The PDK used here is ASAP7 with modified .lib files: the timing, capacitance and power values were changed, while the .lef, .gds and wire RC files are unchanged. All results below are for the modified .lib, and differ from what the original PDK gives.

[src/rtl/pcie_rq_np_gate.sv]
// Requester-request flow-control gate: admits non-posted TLPs only with sufficient NP credit
// and after a hold-off window, passes packets atomically, and registers the output through a 2-entry skid buffer.
module pcie_rq_np_gate #(
  parameter int MIN_NPH = 2,
  parameter int MIN_NPD = 2,
  parameter int HOLDOFF = 4
) (
  input  logic         pcie_clk,
  input  logic         pcie_reset,
  input  logic [255:0] in_rq_tdata,
  input  logic [59:0]  in_rq_tuser,
  input  logic [7:0]   in_rq_tkeep,
  input  logic         in_rq_tlast,
  input  logic         in_rq_tvalid,
  output logic         in_rq_tready,
  output logic [255:0] out_rq_tdata,
  output logic [59:0]  out_rq_tuser,
  output logic [7:0]   out_rq_tkeep,
  output logic         out_rq_tlast,
  output logic         out_rq_tvalid,
  input  logic         out_rq_tready,
  input  logic [1:0]   pcie_tfc_nph_av,
  input  logic [1:0]   pcie_tfc_npd_av,
  input  logic         stat_clear,
  output logic [31:0]  stat_np_pkts,
  output logic [31:0]  stat_p_pkts,
  output logic [31:0]  stat_gate_cycles
);

  localparam int BW = 325;

  typedef enum logic [0:0] {ST_IDLE = 1'b0, ST_PASS = 1'b1} state_t;

  function automatic logic is_posted(input logic [3:0] t);
    return (t == 4'b0001) || (t[3:2] == 2'b11);
  endfunction

  function automatic logic needs_npd(input logic [3:0] t);
    logic r;
    case (t)
      4'b0011, 4'b0100, 4'b0101, 4'b0110, 4'b1010, 4'b1011: r = 1'b1;
      default: r = 1'b0;
    endcase
    return r;
  endfunction

  state_t          state_r, state_nxt_s;
  logic [1:0]      count_r, count_nxt_s;
  logic            full_r;
  logic            out_valid_r;
  logic [3:0]      holdoff_r;
  logic [BW-1:0]   head_r, tail_r;
  logic [BW-1:0]   in_beat_s;
  logic [3:0]      req_type_s;
  logic            sop_posted_s, gate_open_s, in_ready_s;
  logic            push_s, pop_s, sop_accept_s, np_sop_accept_s, gate_block_s;
  logic [31:0]     np_pkts_r, p_pkts_r, gate_cycles_r;

  assign req_type_s   = in_rq_tdata[78:75];
  assign sop_posted_s = is_posted(req_type_s);
  assign in_beat_s    = {in_rq_tdata, in_rq_tuser, in_rq_tkeep, in_rq_tlast};

  // Admission gate for an SOP presented in IDLE
  always_comb begin
    gate_open_s = 1'b0;
    if (sop_posted_s) begin
      gate_open_s = 1'b1;
    end else if (({1'b0, pcie_tfc_nph_av} >= 3'(MIN_NPH)) && (holdoff_r == 4'd0) &&
                 (!needs_npd(req_type_s) || ({1'b0, pcie_tfc_npd_av} >= 3'(MIN_NPD)))) begin
      gate_open_s = 1'b1;
    end else begin
      gate_open_s = 1'b0;
    end
  end

  // Ready never depends on the downstream ready, only on the registered full flag
  assign in_ready_s      = ~full_r & ~pcie_reset & ((state_r == ST_PASS) | gate_open_s);
  assign push_s          = in_rq_tvalid & in_ready_s;
  assign pop_s           = out_valid_r & out_rq_tready;
  assign sop_accept_s    = push_s & (state_r == ST_IDLE);
  assign np_sop_accept_s = sop_accept_s & ~sop_posted_s;
  assign gate_block_s    = (state_r == ST_IDLE) & in_rq_tvalid & ~sop_posted_s & ~full_r & ~gate_open_s;

  // Packet-atomic control FSM next state
  always_comb begin
    state_nxt_s = state_r;
    case (state_r)
      ST_IDLE: begin
        if (push_s && !in_rq_tlast) state_nxt_s = ST_PASS;
        else                        state_nxt_s = ST_IDLE;
      end
      ST_PASS: begin
        if (push_s && in_rq_tlast) state_nxt_s = ST_IDLE;
        else                       state_nxt_s = ST_PASS;
      end
      default: state_nxt_s = ST_IDLE;
    endcase
  end

  // Skid buffer occupancy next value
  always_comb begin
    count_nxt_s = count_r;
    case ({push_s, pop_s})
      2'b10:   count_nxt_s = count_r + 2'd1;
      2'b01:   count_nxt_s = count_r - 2'd1;
      default: count_nxt_s = count_r;
    endcase
  end

  // FSM state register
  always_ff @(posedge pcie_clk) begin
    if (pcie_reset) state_r <= ST_IDLE;
    else            state_r <= state_nxt_s;
  end

  // Skid buffer storage; head entry drives the outputs directly
  always_ff @(posedge pcie_clk) begin
    if (pcie_reset) begin
      count_r     <= 2'd0;
      full_r      <= 1'b0;
      out_valid_r <= 1'b0;
      head_r      <= '0;
      tail_r      <= '0;
    end else begin
      count_r     <= count_nxt_s;
      full_r      <= (count_nxt_s == 2'd2);
      out_valid_r <= (count_nxt_s != 2'd0);
      case ({push_s, pop_s})
        2'b10: begin
          if (count_r == 2'd0) head_r <= in_beat_s;
          else                 tail_r <= in_beat_s;
        end
        2'b01: head_r <= tail_r;
        2'b11: begin
          if (count_r == 2'd1) begin
            head_r <= in_beat_s;
          end else begin
            head_r <= tail_r;
            tail_r <= in_beat_s;
          end
        end
        default: begin
          head_r <= head_r;
          tail_r <= tail_r;
        end
      endcase
    end
  end

  // NP hold-off window counter
  always_ff @(posedge pcie_clk) begin
    if (pcie_reset)             holdoff_r <= 4'd0;
    else if (np_sop_accept_s)   holdoff_r <= 4'(HOLDOFF);
    else if (holdoff_r != 4'd0) holdoff_r <= holdoff_r - 4'd1;
    else                        holdoff_r <= holdoff_r;
  end

  // Statistics counters; clear wins over a same-cycle increment
  always_ff @(posedge pcie_clk) begin
    if (pcie_reset || stat_clear) begin
      np_pkts_r     <= 32'd0;
      p_pkts_r      <= 32'd0;
      gate_cycles_r <= 32'd0;
    end else begin
      if (np_sop_accept_s)                 np_pkts_r     <= np_pkts_r + 32'd1;
      if (sop_accept_s && sop_posted_s)    p_pkts_r      <= p_pkts_r + 32'd1;
      if (gate_block_s)                    gate_cycles_r <= gate_cycles_r + 32'd1;
    end
  end

  assign in_rq_tready     = in_ready_s;
  assign out_rq_tvalid    = out_valid_r;
  assign {out_rq_tdata, out_rq_tuser, out_rq_tkeep, out_rq_tlast} = head_r;
  assign stat_np_pkts     = np_pkts_r;
  assign stat_p_pkts      = p_pkts_r;
  assign stat_gate_cycles = gate_cycles_r;

endmodule

[config.mk]
export PLATFORM = asap7
export DESIGN_NAME = pcie_rq_np_gate
export DESIGN_NICKNAME = d
export VERILOG_FILES = /design/src/rtl/pcie_rq_np_gate.sv
export SDC_FILE = /design/constraint.sdc
export NUM_CORES = 2
export LEC_CHECK = 0
export BUFFER_PORTS_ARGS = -buffer_cell BUFx2_ASAP7_75t_R
export CORE_ASPECT_RATIO = 0.6
export CORE_MARGIN = 1.5
export CORE_UTILIZATION = 56
export CORNER = WC
export DETAILED_ROUTE_END_ITERATION = 10
export MAX_ROUTING_LAYER = M5
export PLACE_DENSITY_LB_ADDON = 0.2
export SYNTH_ARGS = -nofsm -noshare
export SYNTH_HDL_FRONTEND = slang
export SYNTH_SLANG_ARGS = --single-unit
export WC_NLDM_LIB_FILES = /design/modified/asap7sc7p5t_AO_RVT_SS_nldm_211120.lib /design/modified/asap7sc7p5t_INVBUF_RVT_SS_nldm_220122.lib /design/modified/asap7sc7p5t_OA_RVT_SS_nldm_211120.lib /design/modified/asap7sc7p5t_SIMPLE_RVT_SS_nldm_211120.lib /design/modified/asap7sc7p5t_SEQ_RVT_SS_nldm_220123.lib
[constraint.sdc]
# times in ps, capacitances in fF
create_clock -name pcie_clk -period 770 [get_ports pcie_clk]
set_input_delay 115.5 -clock pcie_clk [delete_from_list [all_inputs] [get_ports pcie_clk]]
set_output_delay 115.5 -clock pcie_clk [all_outputs]
set_load 2 [all_outputs]
[asap7_excerpts/config.mk]
# Some lines of asap7/config.mk
# A value set with ?= is a default, which the design's own settings replace.
export DONT_USE_CELLS          = *x1p*_ASAP7* *xp*_ASAP7*
export DONT_USE_CELLS          += SDF* ICG*
export IO_PLACER_H             ?= M4
export IO_PLACER_V             ?= M5
export MIN_ROUTING_LAYER       ?= M2
export MIN_CLK_ROUTING_LAYER   ?= M4
export MAX_ROUTING_LAYER       ?= M7
[asap7_excerpts/tech.lef]
# Some lines of asap7/lef/asap7_tech_1x_201209.lef
LAYER M2
  TYPE ROUTING ;
  DIRECTION HORIZONTAL ;
  WIDTH 0.018 ;
  PITCH 0.045 0.036 ;
END M2
LAYER M3
  TYPE ROUTING ;
  DIRECTION VERTICAL ;
  PITCH 0.036 ;
  WIDTH 0.018 ;
END M3
LAYER M4
  TYPE ROUTING ;
  DIRECTION HORIZONTAL ;
  PITCH 0.048 ;
  WIDTH 0.024 ;
END M4
LAYER M5
  TYPE ROUTING ;
  DIRECTION VERTICAL ;
  PITCH 0.048 ;
  WIDTH 0.024 ;
END M5
LAYER M6
  TYPE ROUTING ;
  DIRECTION HORIZONTAL ;
  PITCH 0.064 ;
  WIDTH 0.032 ;
END M6
LAYER M7
  TYPE ROUTING ;
  DIRECTION VERTICAL ;
  PITCH 0.064 ;
  WIDTH 0.032 ;
  TYPE ROUTING ;
  DIRECTION VERTICAL ;
END M7
# Some lines of asap7/lef/asap7sc7p5t_28_R_1x_220121a.lef
SITE asap7sc7p5t
  CLASS CORE ;
  SIZE 0.054 BY 0.270 ;
END asap7sc7p5t
[asap7_excerpts/setRC.tcl]
# Some lines of asap7/setRC.tcl
# kohm/um and fF/um, for estimates until the routed wires are extracted.
set_layer_rc -layer M2 -resistance 4.62311E-02 -capacitance 1.84542E-01
set_layer_rc -layer M3 -resistance 3.63251E-02 -capacitance 1.53955E-01
set_layer_rc -layer M4 -resistance 2.03083E-02 -capacitance 1.89434E-01
set_layer_rc -layer M5 -resistance 1.93005E-02 -capacitance 1.71593E-01
set_layer_rc -layer M6 -resistance 1.18619E-02 -capacitance 1.76146E-01
set_layer_rc -layer M7 -resistance 1.25311E-02 -capacitance 1.47030E-01
set_wire_rc -signal -resistance 3.23151E-02 -capacitance 1.73323E-01
set_wire_rc -clock -resistance 5.13971E-02 -capacitance 1.44549E-01
[asap7_excerpts/modified/cells.lib]
/* modified .lib (not the original values) */
/* An excerpt, not the whole library; the values are the modified ones that the flow read. It holds,
   for a selection of cell families, the type with the most total area after synthesis. Some cells
   of the worst setup path after synthesis are included. Delay tables are given for some arcs of
   that path, cut to the rows and columns near its slews and loads. Of an arc's conditions, only
   those that set its delay on the path are kept. The other tables are samples, cut to their first
   index points. Units and nominal conditions, the same in each file, are given once. Everything
   else is left out. */
/* /design/modified/asap7sc7p5t_AO_RVT_SS_nldm_211120.lib (modified) */
library (asap7sc7p5t_AO_RVT_SS_nldm_211120) {
  delay_model : table_lookup;
  capacitive_load_unit (1,ff);
  leakage_power_unit : "1pW";
  time_unit : "1ps";
  voltage_unit : "1V";
  input_threshold_pct_fall : 50;
  input_threshold_pct_rise : 50;
  nom_voltage : 0.63;
  output_threshold_pct_fall : 50;
  output_threshold_pct_rise : 50;
  slew_lower_threshold_pct_fall : 10;
  slew_lower_threshold_pct_rise : 10;
  slew_upper_threshold_pct_fall : 90;
  slew_upper_threshold_pct_rise : 90;
  lu_table_template (delay_template_7x7_x1) {
    variable_1 : input_net_transition;
    variable_2 : total_output_net_capacitance;
  }
  cell (AO221x1_ASAP7_75t_R) {
    area : 0.1458;
    leakage_power () {
      value : 1148.96;
    }
    pin (Y) {
      direction : output;
      function : "(A1 * A2) + (B1 * B2) + (C)";
      max_capacitance : 46.08;
      timing () {
        related_pin : "A1";
        timing_sense : positive_unate;
        timing_type : combinational;
        cell_rise (delay_template_7x7_x1) {
          index_1 ("5, 10, 20");
          index_2 ("0.72, 1.44, 2.88");
          values ( \
            "27.3907, 31.6866, 39.169", \
            "28.4618, 32.7672, 40.256", \
            "30.803, 35.1026, 42.5831" \
          );
        }
      }
    }
    pin (A1) {
      direction : input;
      capacitance : 0.572673;
      rise_capacitance : 0.568958;
      fall_capacitance : 0.572673;
    }
    pin (A2) {
      direction : input;
      capacitance : 0.530115;
      rise_capacitance : 0.528924;
      fall_capacitance : 0.530115;
    }
    pin (B1) {
      direction : input;
      capacitance : 0.633589;
      rise_capacitance : 0.633444;
      fall_capacitance : 0.633589;
    }
    pin (B2) {
      direction : input;
      capacitance : 0.59089;
      rise_capacitance : 0.59089;
      fall_capacitance : 0.585531;
    }
    pin (C) {
      direction : input;
      capacitance : 0.586742;
      rise_capacitance : 0.581254;
      fall_capacitance : 0.586742;
    }
  }
}
/* /design/modified/asap7sc7p5t_INVBUF_RVT_SS_nldm_220122.lib (modified) */
library (asap7sc7p5t_INVBUF_RVT_SS_nldm_211120) {
  lu_table_template (delay_template_7x7_x1) {
    variable_1 : input_net_transition;
    variable_2 : total_output_net_capacitance;
  }
  cell (BUFx2_ASAP7_75t_R) {
    area : 0.0729;
    leakage_power () {
      value : 1056.1;
    }
    pin (Y) {
      direction : output;
      function : "A";
      max_capacitance : 92.16;
      timing () {
        related_pin : "A";
        timing_sense : positive_unate;
        timing_type : combinational;
        cell_rise (delay_template_7x7_x1) {
          index_1 ("5, 10, 20");
          index_2 ("1.44, 2.88, 5.76");
          values ( \
            "26.8478, 32.6753, 43.3019", \
            "28.9346, 34.7882, 45.3055", \
            "32.8867, 38.6874, 49.3239" \
          );
        }
      }
    }
    pin (A) {
      direction : input;
      capacitance : 0.754685;
      rise_capacitance : 0.754685;
      fall_capacitance : 0.754499;
    }
  }
  cell (INVx1_ASAP7_75t_R) {
    area : 0.04374;
    leakage_power () {
      value : 353.579;
    }
    pin (Y) {
      direction : output;
      function : "!A";
      max_capacitance : 46.08;
      timing () {
        related_pin : "A";
        timing_sense : negative_unate;
        timing_type : combinational;
        cell_rise (delay_template_7x7_x1) {
          index_1 ("5, 10");
          index_2 ("0.72, 1.44");
          values ( \
            "10.1348, 14.9158", \
            "11.9396, 16.7536" \
          );
        }
      }
    }
    pin (A) {
      direction : input;
      capacitance : 0.61928;
      rise_capacitance : 0.61928;
      fall_capacitance : 0.61858;
    }
  }
}
/* /design/modified/asap7sc7p5t_OA_RVT_SS_nldm_211120.lib (modified) */
library (asap7sc7p5t_OA_RVT_SS_nldm_211120) {
  lu_table_template (delay_template_7x7_x1) {
    variable_1 : input_net_transition;
    variable_2 : total_output_net_capacitance;
  }
  power_lut_template (power_template_7x7_x1) {
    variable_1 : input_transition_time;
    variable_2 : total_output_net_capacitance;
  }
  cell (OA211x2_ASAP7_75t_R) {
    area : 0.11664;
    leakage_power () {
      value : 1189.7;
    }
    pin (Y) {
      direction : output;
      function : "(A1 * B * C) + (A2 * B * C)";
      max_capacitance : 92.16;
      timing () {
        related_pin : "A1";
        timing_sense : positive_unate;
        timing_type : combinational;
        cell_rise (delay_template_7x7_x1) {
          index_1 ("5, 10, 20");
          index_2 ("1.44, 2.88, 5.76");
          values ( \
            "30.2671, 35.4867, 44.2239", \
            "31.3771, 36.5839, 45.3317", \
            "33.7462, 38.9682, 47.7006" \
          );
        }
      }
      internal_power () {
        related_pin : "C";
        when : "(!A1 * A2 * B)";
        rise_power (power_template_7x7_x1) {
          index_1 ("5, 10");
          index_2 ("1.44, 2.88");
          values ( \
            "0.236495, 0.242692", \
            "0.235383, 0.241598" \
          );
        }
      }
    }
    pin (A1) {
      direction : input;
      capacitance : 0.475144;
      rise_capacitance : 0.472557;
      fall_capacitance : 0.475144;
    }
    pin (A2) {
      direction : input;
      capacitance : 0.505473;
      rise_capacitance : 0.505473;
      fall_capacitance : 0.505001;
    }
    pin (B) {
      direction : input;
      capacitance : 0.383189;
      rise_capacitance : 0.383189;
      fall_capacitance : 0.377932;
    }
    pin (C) {
      direction : input;
      capacitance : 0.393914;
      rise_capacitance : 0.393914;
      fall_capacitance : 0.386682;
    }
  }
}
/* /design/modified/asap7sc7p5t_SIMPLE_RVT_SS_nldm_211120.lib (modified) */
library (asap7sc7p5t_SIMPLE_RVT_SS_nldm_211120) {
  lu_table_template (delay_template_7x7_x1) {
    variable_1 : input_net_transition;
    variable_2 : total_output_net_capacitance;
  }
  power_lut_template (power_template_7x7_x1) {
    variable_1 : input_transition_time;
    variable_2 : total_output_net_capacitance;
  }
  cell (AND2x2_ASAP7_75t_R) {
    area : 0.08748;
    leakage_power () {
      value : 1580.92;
    }
    pin (Y) {
      direction : output;
      function : "(A * B)";
      max_capacitance : 92.16;
    }
    pin (A) {
      direction : input;
      capacitance : 0.456446;
      rise_capacitance : 0.456446;
      fall_capacitance : 0.445897;
    }
    pin (B) {
      direction : input;
      capacitance : 0.500196;
      rise_capacitance : 0.499686;
      fall_capacitance : 0.500196;
    }
  }
  cell (AND2x4_ASAP7_75t_R) {
    area : 0.1458;
    pin (Y) {
      direction : output;
      function : "(A * B)";
      max_capacitance : 184.32;
      timing () {
        related_pin : "B";
        timing_sense : positive_unate;
        timing_type : combinational;
        cell_rise (delay_template_7x7_x1) {
          index_1 ("20, 40");
          index_2 ("2.88, 5.76, 11.52");
          values ( \
            "27.9028, 32.834, 41.6074", \
            "33.3243, 38.2459, 47.0105" \
          );
        }
      }
    }
    pin (A) {
      direction : input;
      capacitance : 0.971869;
      rise_capacitance : 0.971869;
      fall_capacitance : 0.951931;
    }
    pin (B) {
      direction : input;
      capacitance : 0.93317;
      rise_capacitance : 0.932621;
      fall_capacitance : 0.93317;
    }
  }
  cell (NAND2x1_ASAP7_75t_R) {
    area : 0.08748;
    leakage_power () {
      value : 591.542;
    }
    pin (Y) {
      direction : output;
      function : "(!A) + (!B)";
      max_capacitance : 46.08;
      timing () {
        related_pin : "A";
        timing_sense : negative_unate;
        timing_type : combinational;
        cell_rise (delay_template_7x7_x1) {
          index_1 ("5, 10");
          index_2 ("0.72, 1.44, 2.88");
          values ( \
            "10.4164, 13.7193, 20.1859", \
            "11.5605, 14.8918, 21.3852" \
          );
        }
      }
      internal_power () {
        related_pin : "B";
        rise_power (power_template_7x7_x1) {
          index_1 ("5, 10, 20");
          index_2 ("0.72, 1.44, 2.88");
          values ( \
            "0.222961, 0.229935, 0.235008", \
            "0.213804, 0.222536, 0.228584", \
            "0.206693, 0.211404, 0.220221" \
          );
        }
      }
    }
    pin (A) {
      direction : input;
      capacitance : 0.952646;
      rise_capacitance : 0.952646;
      fall_capacitance : 0.919193;
    }
    pin (B) {
      direction : input;
      capacitance : 0.952177;
      rise_capacitance : 0.952083;
      fall_capacitance : 0.952177;
    }
  }
  cell (NOR2x1_ASAP7_75t_R) {
    area : 0.08748;
    leakage_power () {
      value : 1014.4;
    }
    pin (Y) {
      direction : output;
      function : "(!A * !B)";
      max_capacitance : 46.08;
      timing () {
        related_pin : "A";
        timing_sense : negative_unate;
        timing_type : combinational;
        cell_rise (delay_template_7x7_x1) {
          index_1 ("5, 10, 20");
          index_2 ("0.72, 1.44");
          values ( \
            "9.2035, 12.2726", \
            "10.2807, 13.3725", \
            "12.1455, 15.2604" \
          );
        }
      }
    }
    pin (A) {
      direction : input;
      capacitance : 0.959009;
      rise_capacitance : 0.931354;
      fall_capacitance : 0.959009;
    }
    pin (B) {
      direction : input;
      capacitance : 0.974767;
      rise_capacitance : 0.974767;
      fall_capacitance : 0.97301;
    }
  }
  cell (OR3x1_ASAP7_75t_R) {
    area : 0.08748;
    leakage_power () {
      value : 745.079;
    }
    pin (Y) {
      direction : output;
      function : "(A) + (B) + (C)";
      max_capacitance : 46.08;
    }
    pin (A) {
      direction : input;
      capacitance : 0.549179;
      rise_capacitance : 0.549179;
      fall_capacitance : 0.548439;
    }
    pin (B) {
      direction : input;
      capacitance : 0.510903;
      rise_capacitance : 0.504309;
      fall_capacitance : 0.510903;
    }
    pin (C) {
      direction : input;
      capacitance : 0.511424;
      rise_capacitance : 0.50249;
      fall_capacitance : 0.511424;
    }
  }
  cell (OR4x1_ASAP7_75t_R) {
    area : 0.10206;
    pin (Y) {
      direction : output;
      function : "(A) + (B) + (C) + (D)";
      max_capacitance : 46.08;
      timing () {
        related_pin : "C";
        timing_sense : positive_unate;
        timing_type : combinational;
        cell_fall (delay_template_7x7_x1) {
          index_1 ("20, 40, 80, 160");
          index_2 ("0.72, 1.44, 2.88");
          values ( \
            "68.0927, 75.4088, 87.1231", \
            "72.103, 79.4134, 91.1415", \
            "79.5344, 86.9652, 98.7603", \
            "89.8465, 97.6243, 110.041" \
          );
        }
      }
    }
    pin (A) {
      direction : input;
      capacitance : 0.553988;
      rise_capacitance : 0.553988;
      fall_capacitance : 0.55117;
    }
    pin (B) {
      direction : input;
      capacitance : 0.50988;
      rise_capacitance : 0.503481;
      fall_capacitance : 0.50988;
    }
    pin (C) {
      direction : input;
      capacitance : 0.505853;
      rise_capacitance : 0.497947;
      fall_capacitance : 0.505853;
    }
    pin (D) {
      direction : input;
      capacitance : 0.524946;
      rise_capacitance : 0.515291;
      fall_capacitance : 0.524946;
    }
  }
  cell (OR4x2_ASAP7_75t_R) {
    area : 0.11664;
    pin (Y) {
      direction : output;
      function : "(A) + (B) + (C) + (D)";
      max_capacitance : 92.16;
      timing () {
        related_pin : "B";
        timing_sense : positive_unate;
        timing_type : combinational;
        cell_fall (delay_template_7x7_x1) {
          index_1 ("40, 80, 160");
          index_2 ("1.44, 2.88");
          values ( \
            "85.7839, 94.2926", \
            "95.6853, 104.158", \
            "111.63, 120.446" \
          );
        }
      }
    }
    pin (A) {
      direction : input;
      capacitance : 0.552405;
      rise_capacitance : 0.552405;
      fall_capacitance : 0.549539;
    }
    pin (B) {
      direction : input;
      capacitance : 0.507768;
      rise_capacitance : 0.502004;
      fall_capacitance : 0.507768;
    }
    pin (C) {
      direction : input;
      capacitance : 0.505396;
      rise_capacitance : 0.498599;
      fall_capacitance : 0.505396;
    }
    pin (D) {
      direction : input;
      capacitance : 0.523285;
      rise_capacitance : 0.51394;
      fall_capacitance : 0.523285;
    }
  }
  cell (OR5x1_ASAP7_75t_R) {
    area : 0.11664;
    pin (Y) {
      direction : output;
      function : "(A) + (B) + (C) + (D) + (E)";
      max_capacitance : 46.08;
      timing () {
        related_pin : "E";
        timing_sense : positive_unate;
        timing_type : combinational;
        cell_fall (delay_template_7x7_x1) {
          index_1 ("20, 40, 80");
          index_2 ("1.44, 2.88");
          values ( \
            "93.7219, 106.686", \
            "97.2942, 110.293", \
            "103.267, 116.212" \
          );
        }
      }
    }
    pin (A) {
      direction : input;
      capacitance : 0.483058;
      rise_capacitance : 0.483058;
      fall_capacitance : 0.480976;
    }
    pin (B) {
      direction : input;
      capacitance : 0.434739;
      rise_capacitance : 0.428503;
      fall_capacitance : 0.434739;
    }
    pin (C) {
      direction : input;
      capacitance : 0.433194;
      rise_capacitance : 0.425076;
      fall_capacitance : 0.433194;
    }
    pin (D) {
      direction : input;
      capacitance : 0.434474;
      rise_capacitance : 0.424912;
      fall_capacitance : 0.434474;
    }
    pin (E) {
      direction : input;
      capacitance : 0.47167;
      rise_capacitance : 0.461119;
      fall_capacitance : 0.47167;
    }
  }
  cell (OR5x2_ASAP7_75t_R) {
    area : 0.13122;
    pin (Y) {
      direction : output;
      function : "(A) + (B) + (C) + (D) + (E)";
      max_capacitance : 92.16;
      timing () {
        related_pin : "D";
        timing_sense : positive_unate;
        timing_type : combinational;
        cell_fall (delay_template_7x7_x1) {
          index_1 ("20, 40");
          index_2 ("1.44, 2.88");
          values ( \
            "102.878, 112.305", \
            "106.685, 116.136" \
          );
        }
      }
    }
    pin (A) {
      direction : input;
      capacitance : 0.482378;
      rise_capacitance : 0.482378;
      fall_capacitance : 0.475361;
    }
    pin (B) {
      direction : input;
      capacitance : 0.432073;
      rise_capacitance : 0.428502;
      fall_capacitance : 0.432073;
    }
    pin (C) {
      direction : input;
      capacitance : 0.430421;
      rise_capacitance : 0.424835;
      fall_capacitance : 0.430421;
    }
    pin (D) {
      direction : input;
      capacitance : 0.432765;
      rise_capacitance : 0.425255;
      fall_capacitance : 0.432765;
    }
    pin (E) {
      direction : input;
      capacitance : 0.470521;
      rise_capacitance : 0.460639;
      fall_capacitance : 0.470521;
    }
  }
  cell (XNOR2x1_ASAP7_75t_R) {
    area : 0.17496;
    pin (Y) {
      direction : output;
      function : "(A * B) + (!A * !B)";
      max_capacitance : 46.08;
      timing () {
        related_pin : "B";
        timing_sense : negative_unate;
        timing_type : combinational;
        when : "!A";
        cell_rise (delay_template_7x7_x1) {
          index_1 ("40, 80, 160");
          index_2 ("0.72, 1.44");
          values ( \
            "22.4543, 27.845", \
            "27.8702, 34.4909", \
            "35.1918, 43.4066" \
          );
        }
      }
    }
    pin (A) {
      direction : input;
      capacitance : 1.92248;
      rise_capacitance : 1.90599;
      fall_capacitance : 1.92248;
    }
    pin (B) {
      direction : input;
      capacitance : 1.93465;
      rise_capacitance : 1.9267;
      fall_capacitance : 1.93465;
    }
  }
  cell (XNOR2x2_ASAP7_75t_R) {
    area : 0.16038;
    leakage_power () {
      value : 2820.77;
    }
    pin (Y) {
      direction : output;
      function : "(A * B) + (!A * !B)";
      max_capacitance : 92.16;
    }
    pin (A) {
      direction : input;
      capacitance : 1.24502;
      rise_capacitance : 1.2439;
      fall_capacitance : 1.24502;
    }
    pin (B) {
      direction : input;
      capacitance : 1.18513;
      rise_capacitance : 1.18513;
      fall_capacitance : 1.06763;
    }
  }
}
/* /design/modified/asap7sc7p5t_SEQ_RVT_SS_nldm_220123.lib (modified) */
library (asap7sc7p5t_SEQ_RVT_SS_nldm_220123) {
  lu_table_template (delay_template_7x7) {
    variable_1 : input_net_transition;
    variable_2 : total_output_net_capacitance;
  }
  power_lut_template (passive_power_template_7x1) {
    variable_1 : input_transition_time;
  }
  cell (DFFHQNx1_ASAP7_75t_R) {
    area : 0.2916;
    leakage_power () {
      value : 2581.56;
    }
    pin (QN) {
      direction : output;
      function : "IQN";
      max_capacitance : 46.08;
      timing () {
        related_pin : "CLK";
        timing_sense : non_unate;
        timing_type : rising_edge;
        cell_fall (delay_template_7x7) {
          index_1 ("5, 10");
          index_2 ("2.88, 5.76, 11.52");
          values ( \
            "86.7162, 104.994, 134.945", \
            "88.4651, 106.748, 136.694" \
          );
        }
      }
    }
    pin (CLK) {
      direction : input;
      capacitance : 0.553831;
      rise_capacitance : 0.553743;
      fall_capacitance : 0.553831;
      internal_power () {
        when : "(!D * !QN)";
        fall_power (passive_power_template_7x1) {
          index_1 ("5, 10");
          values ( \
            "0.884552, 0.88043" \
          );
        }
      }
    }
    pin (D) {
      direction : input;
      capacitance : 0.65066;
      rise_capacitance : 0.65066;
      fall_capacitance : 0.643135;
    }
    ff (IQN,IQNN) {
      clocked_on : "CLK";
      next_state : "!D";
    }
  }
}
Results with the modified .lib:
### The excerpt's cells in the synthesized netlist

Instances and area
* DFFHQNx1: number 755, total area 220.158 µm²
* OA211x2: number 406, total area 47.356 µm²
* NAND2x1: number 422, total area 36.917 µm²
* AO221x1: number 253, total area 36.887 µm²
* INVx1: number 688, total area 30.093 µm²
* BUFx2: number 277, total area 20.193 µm²
* XNOR2x2: number 49, total area 7.859 µm²
* NOR2x1: number 80, total area 6.998 µm²
* OR3x1: number 68, total area 5.949 µm²
* AND2x2: number 58, total area 5.074 µm²
* OR4x1: number 32, total area 3.266 µm²
* OR5x1: number 18, total area 2.100 µm²
* OR4x2: number 6, total area 0.700 µm²
* XNOR2x1: number 1, total area 0.175 µm²
* AND2x4: number 1, total area 0.146 µm²
* OR5x2: number 1, total area 0.131 µm²
* other types (15): number 443, total area 48.304 µm²
* total: number 3558, total area 472.305 µm²

### Cell delays on the worst setup path before layout

No wires, ideal clock.

* path kind: register to register
* launch clock arrival: 0.0 ps

Arcs
* DFFHQNx1: pins CLK to QN, edge in and out rise to fall, input transition 0.0 ps, fanout 5, load capacitance 3.36 fF, arc delay 88.0 ps, output arrival 88.0 ps
* OR4x1: pins C to Y, edge in and out fall to fall, input transition 57.1 ps, fanout 2, load capacitance 0.98 fF, arc delay 77.9 ps, output arrival 165.9 ps
* OR5x1: pins E to Y, edge in and out fall to fall, input transition 29.8 ps, fanout 3, load capacitance 1.57 fF, arc delay 96.6 ps, output arrival 262.6 ps
* OR4x2: pins B to Y, edge in and out fall to fall, input transition 41.4 ps, fanout 5, load capacitance 2.43 fF, arc delay 92.0 ps, output arrival 354.5 ps
* OR5x2: pins D to Y, edge in and out fall to fall, input transition 38.8 ps, fanout 4, load capacitance 2.56 fF, arc delay 113.8 ps, output arrival 468.3 ps
* OR5x1: pins E to Y, edge in and out fall to fall, input transition 45.7 ps, fanout 1, load capacitance 1.93 fF, arc delay 102.6 ps, output arrival 571.0 ps
* XNOR2x1: pins B to Y, edge in and out fall to rise, input transition 45.7 ps, fanout 1, load capacitance 0.93 fF, arc delay 24.9 ps, output arrival 595.8 ps
* AND2x4: pins B to Y, edge in and out rise to rise, input transition 33.3 ps, fanout 1, load capacitance 0.65 fF, arc delay 27.7 ps, output arrival 623.5 ps

* data arrival time: 623.5 ps
* data required time: 743.7 ps
* slack: 120.2 ps

Results with the modified .lib:
==> qor.yml <==
worstSkewPairLatency_ps: 200
ys_warn_count: 1
clockRootBuffer: "BUFx8"
synth_area_leader_cell: "DFFHQNx1"
endpoint: "head_r[274]$_SDFFE_PP0P_"
min-delay-path-class: "input pin to register"
syn_area_per_cell_um2: 0.1327
cts_tree: "done"
final_cells: 5008
setup_ws_ps: 64.87
drc: 0
synth_flop_cell: "DFFHQNx1"
min_period_ps: 705.1
r2r-end: "head_r[274]$_SDFFE_PP0P_"
grt-ovfl-total: 0
crit_chain: "AND4x1 > NAND2x1 > AND4x1 > OR3x1 > OA21x2 > BUFx24 > AO221x1 > AOI21x1"
drive_above_1_share_pct: 43.09
finClkSkew_ps: 27.61
syn_to_final_growth_pct: 23.66
synth_common_cells: "755 x DFFHQNx1, 688 x INVx1, 422 x NAND2x1"
start_util_pct: 56.92
die_x_um: 40.49
reg2reg_depth: 8
violations: "slew limit"
placed_area_um2: 520.1
antenna_cells: 0
h-tree-depth: 1
netlist_area_um2: 472.3
ctsResizeCount: 0
maxSlewViolCount: 110
synth_top_area_share_pct: 46.61
ir_drop_mv: 7.393
worst_pin_slew_ps: 381.5
place_ws_ps: 89.78
die_area_um2: 1032
drv_cap: 0
final_area_um2: 584.0
yosysMostFrequentCell: "DFFHQNx1"
p_comb_share_pct: 29.3
critPathSlowestCell: "DFFHQNx1"
netSwitchingFraction_pct: 22.84
yosys-top-cells-area: "DFFHQNx1 47%, OA211x2 10%, NAND2x1 7.8%"
hold_viol: 0
startpoint: "holdoff_r[0]$_SDFFE_PP0P_"
crit_type: "register to register"
clock_power_share_pct: 17.8
gp_congestion: 0.6397
postCtsSetupRepairBufs: 0
drtAntennaViolNets: 0
switchingPower_w: 0.001147
num_rows: 82
r2r_start: "holdoff_r[0]$_SDFFE_PP0P_"
synthSimpleGateAreaFrac_pct: 14.35
cts_buffer_depth: 3
p_leak_nw: 4888
reg2reg_slack_ps: 65
grt_usage_pct: 17.23
yosysSeqAreaShare_pct: 46.61
endpoint_kind: "register"
io_buffers: 754
slew_headroom_pct: -19.23
worstPathArrival_ps: 864
cp.required_ps: 929
p_seq_share_pct: 52.9
vias_per_cell: 7.448
tns_ps: 0
fmax_mhz: 1418
path_common_cell: "AND4x1"
yosysUniqueCellTypes: 31
grt_pass1_vias: 34147
fin_nets: 5113
syn-num-nets: 3892
dr.pass1.iters: 4
wl_per_cell_um: 2.377
dp.cells: 4291
synth_compound_area_share_pct: 26.65
synth_xor_area_share_pct: 1.735
vias: 37301
utilization_pct: 70.39
start_kind: "register"
synth_comb_area_leader: "compound AO/OA/AOI/OAI gates"
grt_max_degree: 173
numCtsBuffers: 30
crit_path_max_fanout: 139
clock-sinks: 755
yosys.area_share.adder_pct: 0
pin_count: 757
rsz0062_at_grt: "false"
clk_pin_slew_ps: 38
finalCritPeriodShare_pct: 91.58
synthCells: 3558
hpwl_um: 8043
holdBufCountCts: 655
setup-violations-final: 0
synth_seq_cells: 755
synthArstFlopShare_pct: 0
status: "finished with violations"
routed_wl_um: 11900
internal-power_w: 0.003870
drtIter0Drc: 1135
crit_path_max_incr_delay_ps: 113
fp.coreArea_um2: 829.7
grt_pass1_wl_um: 18140
cellPowerDensity_nw_per_um2: 8599
die_h_um: 25.50
==> through the flow <==
stage | total power [W] | hold WS [ps]
3_5_place_dp | 0.004108 | 75.11
5_1_grt | 0.005111 | 0.07930
4_1_cts | 0.005008 | 0.03561
2_1_floorplan | 0.003744 | 74.12
3_3_place_gp | 0.004104 | 74.53
6_report | 0.005022 | 7.248
==> per-layer routing <==
layer | track usage (%) | vias to the layer above | wire [µm]
M7 | - | - | 0
M5 | 5.472 | 0 | 926
M4 | 3.074 | 697 | 1172
M2 | 28.83 | 19604 | 4056
M1 | - | 14390 | -
M6 | - | 0 | 0
M3 | 27.30 | 2610 | 5749
==> layout make-up <==
type / count / area (µm²)
clock buffer: 40 / 11.75
inverter: 688 / 30.12
multi-input combinational: 1838 / 201.9
timing repair buffer: 1466 / 110.6
fill: 3860 / 245.7
sequential: 755 / 220.2
clock inverter: 15 / 3.558
tap: 206 / 6.007
==> kinds of logic (layout without fill, tap and decap cells) <==
group	Yosys count	count (layout)
AOI/OAI and AO/OA	1031	1031
buffers and inverters	965	2209
and+or+nand+nor	756	756
DFF	755	755
xor gates and xnor gates	51	51
==> critical path: cells and delay by family, from the launching register on <==
kind / cells / cell delay (ps)
and+or+nand+nor: 4 / 215
DFF: 1 / 113
AOI/OAI and AO/OA: 3 / 156
buffers and inverters: 1 / 65
==> worst min-delay path by stage <==
stage	slack, ps	start	depth (start not counted)	endpoint
final	7	in_rq_tdata[21]	5	head_r[90]$_SDFFE_PP0P_
after floorplan	74	tail_r[189]$_SDFFE_PP0P_	1	head_r[189]$_SDFFE_PP0P_
after CTS	0.04	in_rq_tdata[122]	5	head_r[191]$_SDFFE_PP0P_
after global placement	75	tail_r[10]$_SDFFE_PP0P_	1	head_r[10]$_SDFFE_PP0P_
after detailed placement	75	tail_r[130]$_SDFFE_PP0P_	1	head_r[130]$_SDFFE_PP0P_
after global routing	0.08	in_rq_tdata[131]	4	head_r[200]$_SDFFE_PP0P_
==> power by group through the flow <==
stage	clock [W]	combinational, W	sequential, W
after global placement	0	0.00137	0.00274
after global routing	0.000923	0.00152	0.00267
final	0.000893	0.00147	0.00266
after detailed placement	0	0.00137	0.00274
after floorplan	0	0.00102	0.00272
after CTS	0.000897	0.00146	0.00266
==> state kept, by name, indices dropped and copies added, names as in the netlist <==
register / flops
count_r: 2
full_r: 1
head_r: 325
holdoff_r: 4
out_rq_tvalid: 1
stat_gate_cycles: 32
stat_np_pkts: 32
stat_p_pkts: 32
state_r: 1
tail_r: 325
==> cell usage in the layout (no fill, tap or decap), drive strengths merged, types with 42 or more instances in the layout <==
cell    synthesis  layout
AO21           79      79
OR3            68      68
DFFHQN        755     755
XNOR2          50      50
BUF           277    1506
AO221         253     253
OA211         406     406
NAND2         422     422
AND3           42      42
AOI21         255     255
INV           688     694
NOR2           80      80
AND2           59      59
No activity file was read; power rests on OpenSTA's default activity.
